$ cat config.mk
export PLATFORM = ihp-sg13g2
export DESIGN_NAME = detector_round_ctrl
export DESIGN_NICKNAME = d
export VERILOG_FILES = /design/src/rtl/detector_round_ctrl.sv
export SDC_FILE = /design/constraint.sdc
export NUM_CORES = 1
export LEC_CHECK = 0
export BUFFER_PORTS_ARGS = -buffer_cell sg13g2_buf_1
export CAP_MARGIN = 20
export CORE_UTILIZATION = 49
export DETAILED_ROUTE_END_ITERATION = 16
export PLACE_DENSITY_LB_ADDON = 0.25
export SLEW_MARGIN = 20
export SYNTH_ARGS = -nofsm -noshare
export SYNTH_HDL_FRONTEND = slang
export SYNTH_SLANG_ARGS = --single-unit
$ cat constraint.sdc
create_clock -name clk -period 2.4 [get_ports clk]
set_input_delay 0.24 -clock clk [delete_from_list [all_inputs] [get_ports clk]]
set_output_delay 0.24 -clock clk [all_outputs]
set_load 0.02 [all_outputs]
$ cat src/rtl/detector_round_ctrl.sv
// detector_round_ctrl: classifies locked detector results, keeps per-player scores and re-arms the detector.
// Optional ARMED-state timeout is built in when DETECTOR_ROUND_TIMEOUT_EN is defined.
module detector_round_ctrl #(
    parameter int SCORE_W        = 4,
    parameter int WIN_SCORE      = 3,
    parameter int HOLD_CYCLES    = 4,
    parameter int TIMEOUT_CYCLES = 1000
) (
    input  logic               clk,
    input  logic               rst,
    input  logic [2:0]         y_in,
    output logic               res_valid,
    input  logic               res_ready,
    output logic [1:0]         res_id,
    output logic               res_tie,
    output logic [2:0]         res_bits,
    output logic [SCORE_W-1:0] score_a,
    output logic [SCORE_W-1:0] score_b,
    output logic [SCORE_W-1:0] score_c,
    output logic               rearm,
    output logic               game_over,
    input  logic               new_game
);
    localparam int HW = HOLD_CYCLES > 1 ? $clog2(HOLD_CYCLES) : 1;

    if (WIN_SCORE < 1 || WIN_SCORE >= 2 ** SCORE_W || TIMEOUT_CYCLES < 1) begin : g_bad_param
        $error("detector_round_ctrl: illegal parameter value");
    end

    typedef enum logic [2:0] {ARMED, REPORT, HOLD, REARM, WAIT_CLR, GAME_OVER} state_t;
    state_t state, next_state;

    logic [HW-1:0]      hold_cnt;
    logic               tmo_hit;
    logic               accept, multi, scored, won;
    logic [1:0]         first;
    logic [SCORE_W-1:0] win_cur, win_next;
    logic               valid_d, tie_d;
    logic [1:0]         id_d;
    logic [2:0]         bits_d;
    logic [SCORE_W-1:0] a_d, b_d, c_d;

    assign accept   = res_valid && res_ready;
    assign multi    = (y_in[0] & y_in[1]) | (y_in[0] & y_in[2]) | (y_in[1] & y_in[2]);
    assign first    = y_in[0] ? 2'd0 : (y_in[1] ? 2'd1 : 2'd2);
    assign win_cur  = res_id == 2'd0 ? score_a : (res_id == 2'd1 ? score_b : score_c);
    assign win_next = &win_cur ? win_cur : win_cur + 1'b1;
    assign scored   = state == REPORT && accept && !res_tie && res_id != 2'd3;
    assign won      = scored && win_next >= SCORE_W'(WIN_SCORE);

`ifdef DETECTOR_ROUND_TIMEOUT_EN
    localparam int TW = TIMEOUT_CYCLES > 1 ? $clog2(TIMEOUT_CYCLES) : 1;
    logic [TW-1:0] tmo_cnt;
    assign tmo_hit = state == ARMED && y_in == 3'b000 && tmo_cnt == TW'(TIMEOUT_CYCLES - 1);
    always_ff @(posedge clk or posedge rst) begin
        if (rst) tmo_cnt <= '0;
        else     tmo_cnt <= (state == ARMED && y_in == 3'b000 && !tmo_hit) ? tmo_cnt + 1'b1 : '0;
    end
`else
    assign tmo_hit = 1'b0;
`endif

    always_ff @(posedge clk or posedge rst) begin
        if (rst) begin
            state     <= ARMED;
            hold_cnt  <= '0;
            res_valid <= 1'b0;
            res_id    <= 2'd0;
            res_tie   <= 1'b0;
            res_bits  <= 3'b000;
            score_a   <= '0;
            score_b   <= '0;
            score_c   <= '0;
            rearm     <= 1'b0;
            game_over <= 1'b0;
        end else begin
            state     <= next_state;
            hold_cnt  <= state == HOLD ? hold_cnt + 1'b1 : '0;
            res_valid <= valid_d;
            res_id    <= id_d;
            res_tie   <= tie_d;
            res_bits  <= bits_d;
            score_a   <= a_d;
            score_b   <= b_d;
            score_c   <= c_d;
            rearm     <= next_state == REARM;
            game_over <= next_state == GAME_OVER;
        end
    end

    always_comb begin
        next_state = state;
        case (state)
            ARMED:     if (y_in != 3'b000 || tmo_hit) next_state = REPORT;
            REPORT:    if (accept) next_state = won ? GAME_OVER : (HOLD_CYCLES == 0 ? REARM : HOLD);
            HOLD:      if (hold_cnt == HW'(HOLD_CYCLES - 1)) next_state = REARM;
            REARM:     next_state = WAIT_CLR;
            WAIT_CLR:  if (y_in == 3'b000) next_state = ARMED;
            GAME_OVER: if (new_game) next_state = REARM;
            default:   next_state = ARMED;
        endcase
    end

    // Result fields only change when a new round is latched, so they stay stable through REPORT.
    always_comb begin
        valid_d = res_valid;
        id_d    = res_id;
        tie_d   = res_tie;
        bits_d  = res_bits;
        a_d     = score_a;
        b_d     = score_b;
        c_d     = score_c;
        if (state == ARMED && y_in != 3'b000) begin
            valid_d = 1'b1;
            bits_d  = y_in;
            tie_d   = multi;
            id_d    = multi ? 2'd0 : first;
        end else if (tmo_hit) begin
            valid_d = 1'b1;
            bits_d  = 3'b000;
            tie_d   = 1'b0;
            id_d    = 2'd3;
        end
        if (state == REPORT && accept) valid_d = 1'b0;
        if (scored) begin
            a_d = res_id == 2'd0 ? win_next : score_a;
            b_d = res_id == 2'd1 ? win_next : score_b;
            c_d = res_id == 2'd2 ? win_next : score_c;
        end
        if (state == GAME_OVER && new_game) begin
            a_d = '0;
            b_d = '0;
            c_d = '0;
        end
    end
endmodule
Word-level counts from Yosys, hierarchy flattened. Cells that the tools add are included.

Register bits after elaboration: 26. Input port bits: 7. Output and inout port bits: 21. Word-level logic and storage cells: 79.

Add/sub/neg operators: 2. Order comparisons: 1. Equal/unequal tests: 11. Mux-type cells: 28. Bitwise operators: 5. Reductions and logical operators: 21.

Operator list (number): 4-bit 2-to-1 mux (12); 3-bit 2-to-1 mux (7); 3-bit one-hot mux with 6 select lines (1); 2-bit 2-to-1 mux (5); 2-bit nonzero test (5); 3-bit by 2-bit == test with 1-bit output (second input constant) (3); 3-bit == test (second input constant) (3); 1-bit logical AND (7); 3-bit logical NOT (2); 2-bit AND reduction (3); 4-bit by 1-bit adder with 4-bit output (second input constant) (1); 2-bit == test (second input constant) (2); 4-bit by 2-bit greater-or-equal comparator with 1-bit output (second input constant) (1); 4-bit AND reduction (1); 1-bit AND (3); 3-bit by 1-bit == test with 1-bit output (second input constant) (1); 1-bit 2-to-1 mux (3); 3-bit nonzero test (1); 2-bit by 1-bit adder with 2-bit output (second input constant) (1); 2-bit by 1-bit == test with 1-bit output (second input constant) (1); 2-bit logical NOT (1); 2-bit inequality test (second input constant) (1); 1-bit OR (2); 1-bit logical NOT (1).

Logic depth before layout (Yosys ltp). Gate-level depths: netlist of run 1.

Depth in word-level cells: 11. Gate-level depth with buffers: 6. Depth with buffers taken out: 5.

Worst setup path after synthesis of run 1. OpenSTA, ideal clock, no wires.

Path type: reg-to-reg. From: register res_id[0]. To: register score_c[1]. Arrival time: 1.127 ns. Data required time: 2.282 ns. Setup slack: 1.155 ns. Stages on the path, launching flop included: 7. Buffers on the path: 1. Period minus slack after synthesis: 1.245 ns. Path through: dfrbpq_1 -> buf_16 -> mux2_1 -> o21ai_1 -> nor2_1 -> a221oi_1 -> a21o_1.

Cells in the longest elaborated chain, start to end: 8. Elaborated cells between the ends (all ways): 16.

RTL lines: start: declaration (line 14) `output logic [1:0] res_id,`; start signal: assignment (line 80) `res_id <= id_d;`; 2-bit by 1-bit == test with 1-bit output (line 46) `assign win_cur = res_id == 2'd0 ? score_a : (res_id == 2'd1 ? score_b : score_c);`; 4-bit 2-to-1 mux (2 in series) (line 46); 4-bit by 1-bit adder with 4-bit output / 4-bit AND reduction (equally long branches) (line 47) `assign win_next = &win_cur ? win_cur : win_cur + 1'b1;`; 4-bit 2-to-1 mux (line 47); 4-bit 2-to-1 mux (line 128) `c_d = res_id == 2'd2 ? win_next : score_c;`; 4-bit 2-to-1 mux (line 125) `if (scored) begin`; 4-bit 2-to-1 mux (line 130) `if (state == GAME_OVER && new_game) begin`; end signal: assignment (line 73) `score_c <= '0;`; end signal: assignment (line 85) `score_c <= c_d;`; end: declaration (line 19) `output logic [SCORE_W-1:0] score_c,`.

Several ways; a longest one is shown, not always the timed one. The select of a mux whose other input is x is not followed. A chain may end at the register's enable or synchronous reset.

Worst setup path after layout of run 1.
From: register state[2]. To: register score_a[2].

Cells in the longest elaborated chain, start to end: 6. Elaborated cells between the ends (all ways): 10.

RTL lines: start: declaration (line 31) `state_t state, next_state;`; start signal: assignment (line 77) `state <= next_state;`; 3-bit by 1-bit == test with 1-bit output (line 48) `assign scored = state == REPORT && accept && !res_tie && res_id != 2'd3;`; 1-bit logical AND (3 in series) (line 48); 2-bit nonzero test (no source line); 2-bit AND reduction (no source line); end signal: assignment (line 71) `score_a <= '0;`; end signal: assignment (line 83) `score_a <= a_d;`; end: declaration (line 17) `output logic [SCORE_W-1:0] score_a,`.

Several ways; a longest one is shown, not always the timed one.

==> qor.csv, run 1 <==
metric,value,unit
status,finished clean,
ctsResizeCount,0,
crit_path_end_kind,register,
syn-mean-instance-area,18.2,um^2
portBuffers,27,
min_from,y_in[1],
dieArea,11100,um^2
clockRootBuffer,buf_4,
critical_path_buf_inv_count,0,
p_sw_share,32.6,%
fin_tns_setup,0,ns
num_io_pins,28,
drt_pass1_iterations,4,
fp.dieW,105,um
ir_drop,0.00551,V
nFillCells,269,
route.antenna.remaining_nets,0,
cts-hold-fix-buffers,0,
clkPwrFrac,9.9,%
drt_iter0_markers,65,
antenna_found_initial,0,
drv_slew,0,
synth_cell_type_count,27,
grt_pass1_wl,7260,um
cts_tree,done,
grt_max_degree,9,
area_growth,10.8,%
synth_flop_cell,dfrbpq_1,
critPathSlowestCell,nor4_1,
setup_viol,0,
n_tap_cell,0,
synth.largest_area_cell,dfrbpq_1,
clkTransAtPathRegs,0.05,ns
reg2reg_setup_slack,1.08,ns
postCtsSetupBuffers,0,
vias_per_cell,6.64,
clock_skew,0.00431,ns
htreeDepth,2,
finalPower,1.73,mW
instances_no_fill,172,
synthTopCellsByArea,"dfrbpq_1, mux2_1, o21ai_1",
die_h,105,um
drv_fanout,0,
yosys_warnings,1,
worstReg2RegStart,state[2],
cts.sinks,26,
num_vias,1142,
r2r_end,score_a[2],
synth_most_common_cell,dfrbpq_1,
critPathLaunchType,register,
seq_area_frac_synth,52.6,%
grt_pass1_vias,1127,
slowest_delay,0.28,ns
comb_power_share,37.3,%
placed_cells_incl_taps,165,
slew_headroom,88.6,%
rsz0062_at_grt,no,
max_cap_violations,0,
finalWirelength,4410,um
fin_crit,1.32,ns
design_area,2680,um^2
crit_type,register to register,
wl_per_cell,25.7,um
rows,18,
synth_top_area_share,52.6,%
min_to,res_bits[1],
rr_worst_depth,5,
dp_hpwl,3400,um
fmax,756,MHz
drive_gt1_share,5.81,%
core,4740,um^2
initial_core_util,51.1,%
p_leak,139,nW
pwr-share-seq,52.7,%
grt_overflow_total,0,
syn_nets,140,
clk_latency,0.20,ns
hold_violations,0,
critPathTopFamily,simple AND/OR/NAND/NOR gates,
worstPathRequired,2.47,ns
ys_ff_latch,26,
p_per_area,643,nW/um^2
numCtsBuffers,5,
syn_inst,133,
worst_slew_pin_slew,0.285,ns
synth_area,2420,um^2
power.switching,0.562,mW
min_path_cells,3,
track_usage,6.10,%
nets,179,
n_antenna_cell,0,
postPlaceCellArea,2600,um^2
critPathMaxFanout,7,
crit_chain,nand3b_1 > nor4_1 > nor2b_2 > nand3_1 > a21oi_1,
gp_congestion,0.512,
ctsLongestPathBuffers,2,
p_int,1.16,mW
drc_errors,0,
period_share,55.1,%
synth_commonest_cells,"dfrbpq_1, o21ai_1, a21oi_1",
min_path_type,input port to register,
critPathArrivalTime,1.39,ns
[stage by stage]
step / util, % / hold WS, ns / setup WS, ns
finish: 56.7 / 0.285 / 1.08
detailed placement: 54.9 / 0.277 / 1.04
floorplan: - / 0.261 / 1.16
CTS: 56.7 / 0.279 / 1.08
global placement: 54.9 / 0.273 / 1.11
global route: 56.7 / 0.285 / 0.892
[per-layer routing]
layer	wire (um)	vias up	track usage, %
Metal1	-	576	-
Metal3	1900	43	8.78
Metal5	0	-	0
Metal2	2330	523	16.6
Metal4	181	0	0
[cells in the final DEF (no fill, tap or decap), types with 2 or more instances in the layout]
cell / synthesis / final
nor3_1: 8 / 8
a21o_1: 4 / 4
and2_1: 7 / 7
o21ai_1: 11 / 11
mux2_2: 2 / 2
mux2_1: 8 / 8
nor2b_1: 2 / 2
a21oi_1: 10 / 10
a221oi_1: 6 / 6
inv_1: 6 / 8
nor2_1: 9 / 9
buf_4: 0 / 5
nor4_1: 2 / 2
dfrbpq_1: 26 / 26
buf_1: 0 / 34
nand2b_1: 8 / 8
nand2_1: 9 / 9
nand3_1: 4 / 4
[registers in the layout (all words and copies together) (netlist names)]
register and cells:
score_b 4, res_bits 3, res_tie 1, res_id 2
state 3, game_over 1, score_a 4, rearm 1
score_c 4, res_valid 1, hold_cnt 2
[tightest hold or removal path, delay by kind of cell]
family | cells | cell delay [ns]
AOI/OAI and AO/OA | 1 | 0.06
buffers and inverters | 2 | 0.15
[worst max-delay path by stage]
stage / start / end / depth (start not counted)
2_1_floorplan: res_id[0] / score_c[1] / 6
3_3_place_gp: res_ready / score_a[1] / 5
3_5_place_dp: res_ready / score_a[1] / 5
4_1_cts: res_id[0] / state[1] / 6
5_1_grt: state[2] / score_a[3] / 5
6_report: state[2] / score_a[2] / 5
[layout make-up]
type / count / area (um^2) / area share (%)
inverter: 6 / 32.7 / 1.22
clock buffer: 5 / 72.6 / 2.70
multi-input combinational: 99 / 1050 / 39.0
clock inverter: 2 / 10.9 / 0.406
timing repair buffer: 34 / 247 / 9.20
sequential: 26 / 1270 / 47.5
[logic make-up after synthesis]
kind of cell           synth area share [%]
AND/OR/NAND/NOR                        21.0
XOR/XNOR                              0.599
flip-flops                             52.6
multiplexers                           7.64
buffers and inverters                  4.19
AO/OA/AOI/OAI                          14.0
[power by group through the flow]
stage	sequential (mW)	combinational [mW]	clock, mW
6_report	0.910	0.644	0.171
5_1_grt	0.927	0.719	0.188
4_1_cts	0.913	0.646	0.174
3_5_place_dp	0.921	0.641	0
3_3_place_gp	0.913	0.627	0
2_1_floorplan	0.987	0.421	0
(Power assumes the default switching activity.)
==> run 2, diff against run 1 <==
==> constraint.sdc (replaced) <==
create_clock -name clk -period 1.2 [get_ports clk]
set_input_delay 0.12 -clock clk [delete_from_list [all_inputs] [get_ports clk]]
set_output_delay 0.12 -clock clk [all_outputs]
set_load 0.02 [all_outputs]
==> run 2 against run 1 <==
Against the previous run: clock skew is 0.0032 ns higher; the flow now finishes with violations (negative setup slack); power is 110% higher; final area is 5.7% higher; largest power group unchanged; clock power is 110% higher; critical endpoint is now score_b[1].
==> qor.csv, run 2 (synthesis gave the netlist of run 1 again) <==
metric,value,unit,change
status,"complete, but fails checks",,
violations,negative setup slack,,
crit_type,register to register,,
finalWirelength,4570,um,+3.6%
p_int,2.44,mW,+110%
r2r_end,score_b[1],,
instances_no_fill,187,,+8.7%
rows,18,,unchanged
power.switching,1.19,mW,+110%
rsz0062_at_grt,yes,,
clkTransAtPathRegs,0.05,ns,about the same
hold_violations,0,,unchanged
cts-hold-fix-buffers,0,,unchanged
drv_fanout,0,,unchanged
clk_latency,0.20,ns,about the same
vias_per_cell,6.30,,-5.1%
crit_path_end_kind,register,,
p_per_area,1280,nW/um^2,+99%
rr_worst_depth,6,,+1
drt_pass1_iterations,4,,unchanged
setup_viol,3,,+3
grt_pass1_vias,1221,,+8.3%
num_vias,1178,,+3.2%
critPathLaunchType,register,,
worstPathRequired,1.28,ns,-1.19 ns
post-place-ws,0.0266,ns,-1.02 ns
fin_crit,1.22,ns,-0.102 ns
gp_congestion,0.510,,-0.37%
dp_hpwl,3550,um,+4.2%
clockRootBuffer,buf_4,,
cts_tree,done,,
critPathArrivalTime,1.30,ns,-0.09 ns
fmax,819,MHz,+8.3%
num_io_pins,28,,unchanged
drv_slew,0,,unchanged
worst_slack,-0.0215,ns,-1.10 ns
period_share,102,%,+47 points
area_growth,17.2,%,
p_sw_share,32.8,%,+0.18 points
p_leak,131,nW,-5.6%
grt_max_degree,9,,unchanged
clkPwrFrac,10.0,%,about the same
numCtsBuffers,5,,unchanged
reg2reg_setup_slack,-0.02,ns,-1.10 ns
ctsLongestPathBuffers,2,,unchanged
dieArea,11100,um^2,unchanged
htreeDepth,2,,unchanged
ir_drop,0.0109,V,+98%
max_cap_violations,0,,unchanged
critPathMaxFanout,6,,-1
grt_overflow_total,0,,unchanged
slew_headroom,89.7,%,+1.1 points
comb_power_share,39.8,%,+2.5 points
drc_errors,0,,unchanged
route.antenna.remaining_nets,0,,unchanged
die_h,105,um,unchanged
grt_pass1_wl,7490,um,+3.2%
core,4740,um^2,unchanged
design_area,2840,um^2,+5.7%
final_cell_mix,"buf_1, dfrbpq_1, o21ai_1",,
nets,193,,+7.8%
n_tap_cell,0,,unchanged
largestRegisters,"score_a: 4 flops, score_b: 4 flops, score_c: 4 flops",,
antenna_found_initial,0,,unchanged
placed_cells_incl_taps,174,,+5.5%
wl_per_cell,24.4,um,-4.7%
portBuffers,27,,unchanged
drt_iter0_markers,56,,-14%
min_path_type,input port to asynchronous set/reset pin,,
clock_skew,0.00750,ns,+0.00320 ns
pwr-share-seq,50.2,%,-2.5 points
worstReg2RegStart,res_id[0],,
fp.dieW,105,um,unchanged
postPlaceCellArea,2690,um^2,+3.3%
n_antenna_cell,0,,unchanged
finalPower,3.63,mW,+110%
layout_commonest_cell,buf_1,,
drive_gt1_share,10.2,%,+4.3 points
worst_slew_pin_slew,0.257,ns,-0.0283 ns
cts.sinks,26,,unchanged
initial_core_util,51.1,%,unchanged
track_usage,6.25,%,+0.15 points
run 2: metal layers:
metal	up-vias	wire (um)	GRT usage (%)
Metal5	-	12	0
Metal4	2	106	0
Metal3	33	2040	9.71
Metal2	536	2410	16.1
Metal1	607	-	-
run 2: worst max-delay path by stage:
stage	start	endpoint	depth (start not counted)
4_1_cts	res_id[0]	score_b[1]	6
6_report	res_id[0]	score_b[1]	6
2_1_floorplan	res_id[0]	score_c[1]	6
3_5_place_dp	res_id[0]	score_b[1]	6
5_1_grt	res_id[0]	score_b[1]	6
3_3_place_gp	res_id[1]	score_c[1]	5
run 2: critical path: stages (launching register included):
cell	delay (ns)
dfrbpq_2	0.24
mux2_2	0.19
o21ai_1	0.23
or2_1	0.14
a221oi_1	0.07
buf_2	0.12
mux2_1	0.11
run 2: power by group through the flow:
| stage | logic (mW) | registers, mW | clock network [mW] |
|---|---|---|---|
| after floorplan | 0.842 | 1.98 | 0 |
| after global placement | 1.32 | 1.84 | 0 |
| after detailed placement | 1.35 | 1.84 | 0 |
| after CTS | 1.36 | 1.82 | 0.371 |
| after global routing | 1.60 | 1.86 | 0.404 |
| final | 1.44 | 1.82 | 0.365 |
run 2: stage by stage:
step | TNS, ns | hold WS (ns) | util, %
floorplan | 0 | 0.243 | -
global placement | 0 | 0.271 | 56.7
detailed placement | 0 | 0.282 | 56.7
CTS | 0 | 0.161 | 58.6
global route | -0.337 | 0.167 | 59.9
finish | -0.0478 | 0.163 | 59.9
run 2: area by class of cell:
cell class | count | area [um^2]
Clock buffer | 6 | 79.8
Clock inverter | 2 | 10.9
Timing Repair Buffer | 48 | 370
Sequential cell | 26 | 1280
Multi-Input combinational cell | 99 | 1070
Fill cell | 264 | 1900
Inverter | 6 | 32.7
run 2: repair_timing:
| item | 4_1_cts | 5_1_grt |
|---|---|---|
| gates resized for setup | 0 | 5 |
| setup endpoints to repair | 0 | 14 |
| setup buffers | 0 | 5 |
==> run 3, diff against run 2 <==
--- a/config.mk
+++ b/config.mk
@@ -8,9 +8,11 @@
 export BUFFER_PORTS_ARGS = -buffer_cell sg13g2_buf_1
 export CAP_MARGIN = 20
 export CORE_UTILIZATION = 49
+export CTS_CLUSTER_DIAMETER = 30
 export DETAILED_ROUTE_END_ITERATION = 16
 export PLACE_DENSITY_LB_ADDON = 0.25
 export SLEW_MARGIN = 20
 export SYNTH_ARGS = -nofsm -noshare
 export SYNTH_HDL_FRONTEND = slang
 export SYNTH_SLANG_ARGS = --single-unit
+export TNS_END_PERCENT = 10
==> run 3 against run 2 <==
Against the previous run: the run still ends with negative setup slack unresolved; global-route usage unchanged; highest routed layer is now Metal4; worst hold slack got worse by 0.00086 ns; via count decreased by 2.4%; maximum frequency decreased by 1.1%; largest cell class unchanged.
==> qor.csv, run 3 (synthesis gave the netlist of run 1 again) <==
metric,value,unit,change
drc_errors,0,,unchanged
max_cap_violations,0,,unchanged
drt_pass1_iterations,4,,unchanged
wl_per_cell,24.4,um,about the same
critical_path_buf_inv_count,1,,unchanged
fin_crit,1.23,ns,+0.0132 ns
rows,18,,unchanged
p_per_area,1280,nW/um^2,about the same
layout_commonest_cell,buf_1,,
crit_path_end_kind,register,,
grt_max_degree,9,,unchanged
min_path_type,input port to asynchronous set/reset pin,,
initial_core_util,51.1,%,unchanged
drv_fanout,0,,unchanged
antenna_found_initial,0,,unchanged
fmax,810,MHz,-1.1%
critPathLaunchType,register,,
crit_chain,mux2_2 > o21ai_1 > or2_1 > a221oi_1 > buf_2 > mux2_1,,
critPathSlowestCell,dfrbpq_2,,
post-place-ws,0.0266,ns,unchanged
num_vias,1150,,-2.4%
fp.dieW,105,um,unchanged
area_growth,16.6,%,
route.antenna.remaining_nets,0,,unchanged
htreeDepth,2,,unchanged
grt_overflow_total,0,,unchanged
violations,negative setup slack,,
num_io_pins,28,,unchanged
crit_type,register to register,,
drt_iter0_markers,66,,+18%
vias_per_cell,6.18,,-1.9%
worst_slew_pin_slew,0.261,ns,+0.00398 ns
cts.sinks,26,,unchanged
setup_viol,4,,+1
placed_cells_incl_taps,174,,unchanged
finalWirelength,4550,um,-0.48%
instances_no_fill,186,,-0.53%
worst_slack,-0.0348,ns,-0.0132 ns
rsz0062_at_grt,yes,,
dieArea,11100,um^2,unchanged
fin_tns_setup,-0.0994,ns,-0.0516 ns
slew_headroom,89.6,%,-0.16 points
numCtsBuffers,5,,unchanged
postPlaceCellArea,2690,um^2,unchanged
pwr-share-seq,50.4,%,+0.2 points
status,"complete, but fails checks",,
portBuffers,27,,unchanged
ir_drop,0.00980,V,-10%
p_sw_share,32.7,%,about the same
design_area,2830,um^2,-0.45%
largestRegisters,"score_a: 4 flops, score_b: 4 flops, score_c: 4 flops",,
power.switching,1.18,mW,-0.44%
n_antenna_cell,0,,unchanged
clockRootBuffer,buf_4,,
comb_power_share,39.5,%,-0.3 points
die_h,105,um,unchanged
n_tap_cell,0,,unchanged
p_int,2.43,mW,-0.30%
critPathTopFamily,multiplexers,,
hold_violations,0,,unchanged
grt_pass1_wl,7490,um,unchanged
worstPathRequired,1.28,ns,about the same
clk_latency,0.20,ns,about the same
reg2reg_setup_slack,-0.03,ns,about the same
drive_gt1_share,9.68,%,-0.48 points
nets,192,,-0.52%
core,4740,um^2,unchanged
final_cell_mix,"buf_1, dfrbpq_1, o21ai_1",,
slowest_delay,0.24,ns,about the same
track_usage,6.25,%,unchanged
gp_congestion,0.510,,unchanged
clock_skew,0.00780,ns,+0.000297 ns
critPathArrivalTime,1.32,ns,+0.02 ns
grt_pass1_vias,1221,,unchanged
cts-hold-fix-buffers,0,,unchanged
clkPwrFrac,10.1,%,about the same
ctsLongestPathBuffers,2,,unchanged
period_share,103,%,+1.1 points
dp_hpwl,3550,um,unchanged
critPathMaxFanout,6,,unchanged
clkTransAtPathRegs,0.05,ns,about the same
cts_tree,done,,
p_leak,131,nW,+0.42%
drv_slew,0,,unchanged
[run 3: final timing paths]
path / cells past startpoint / from / endpoint
setup / recovery: 6 / res_id[0] / score_b[1]
hold / removal: 2 / rst / rearm
setup reg to reg: 6 / res_id[0] / score_b[1]
hold reg to reg: 2 / res_bits[1] / res_bits[1]
max in group asynchronous: 3 / rst / res_tie
min in group clk: 2 / y_in[2] / res_bits[2]
[run 3: cell type report]
type | instances | area [um^2]
Clock buffer | 6 | 79.8
Timing Repair Buffer | 47 | 363
Sequential cell | 26 | 1280
Inverter | 6 | 32.7
Clock inverter | 2 | 10.9
Multi-Input combinational cell | 99 | 1060
Fill cell | 264 | 1910
[run 3: layer usage]
layer / GRT usage [%] / wire [um]
Metal2: 16.1 / 2340
Metal3: 9.71 / 2070
Metal4: 0 / 138
Metal5: 0 / 0
[run 3: power groups by stage]
stage | Clock [mW] | Combinational (mW) | Sequential, mW
4_1_cts | 0.371 | 1.36 | 1.82
2_1_floorplan | 0 | 0.842 | 1.98
6_report | 0.365 | 1.43 | 1.82
3_5_place_dp | 0 | 1.35 | 1.84
5_1_grt | 0.404 | 1.59 | 1.86
3_3_place_gp | 0 | 1.32 | 1.84
[run 3: through the flow]
step | utilization, % | hold WS (ns) | power [mW]
after floorplan | - | 0.243 | 2.82
after global placement | 56.7 | 0.271 | 3.16
after detailed placement | 56.7 | 0.282 | 3.19
after CTS | 58.6 | 0.161 | 3.55
after global routing | 59.7 | 0.167 | 3.85
final | 59.7 | 0.162 | 3.62
[run 3: timing repair]
| item | CTS | global route |
|---|---|---|
| setup buffers | 0 | 4 |
| resized for setup | 0 | 4 |
| endpoints found under the setup margin | 0 | 14 |
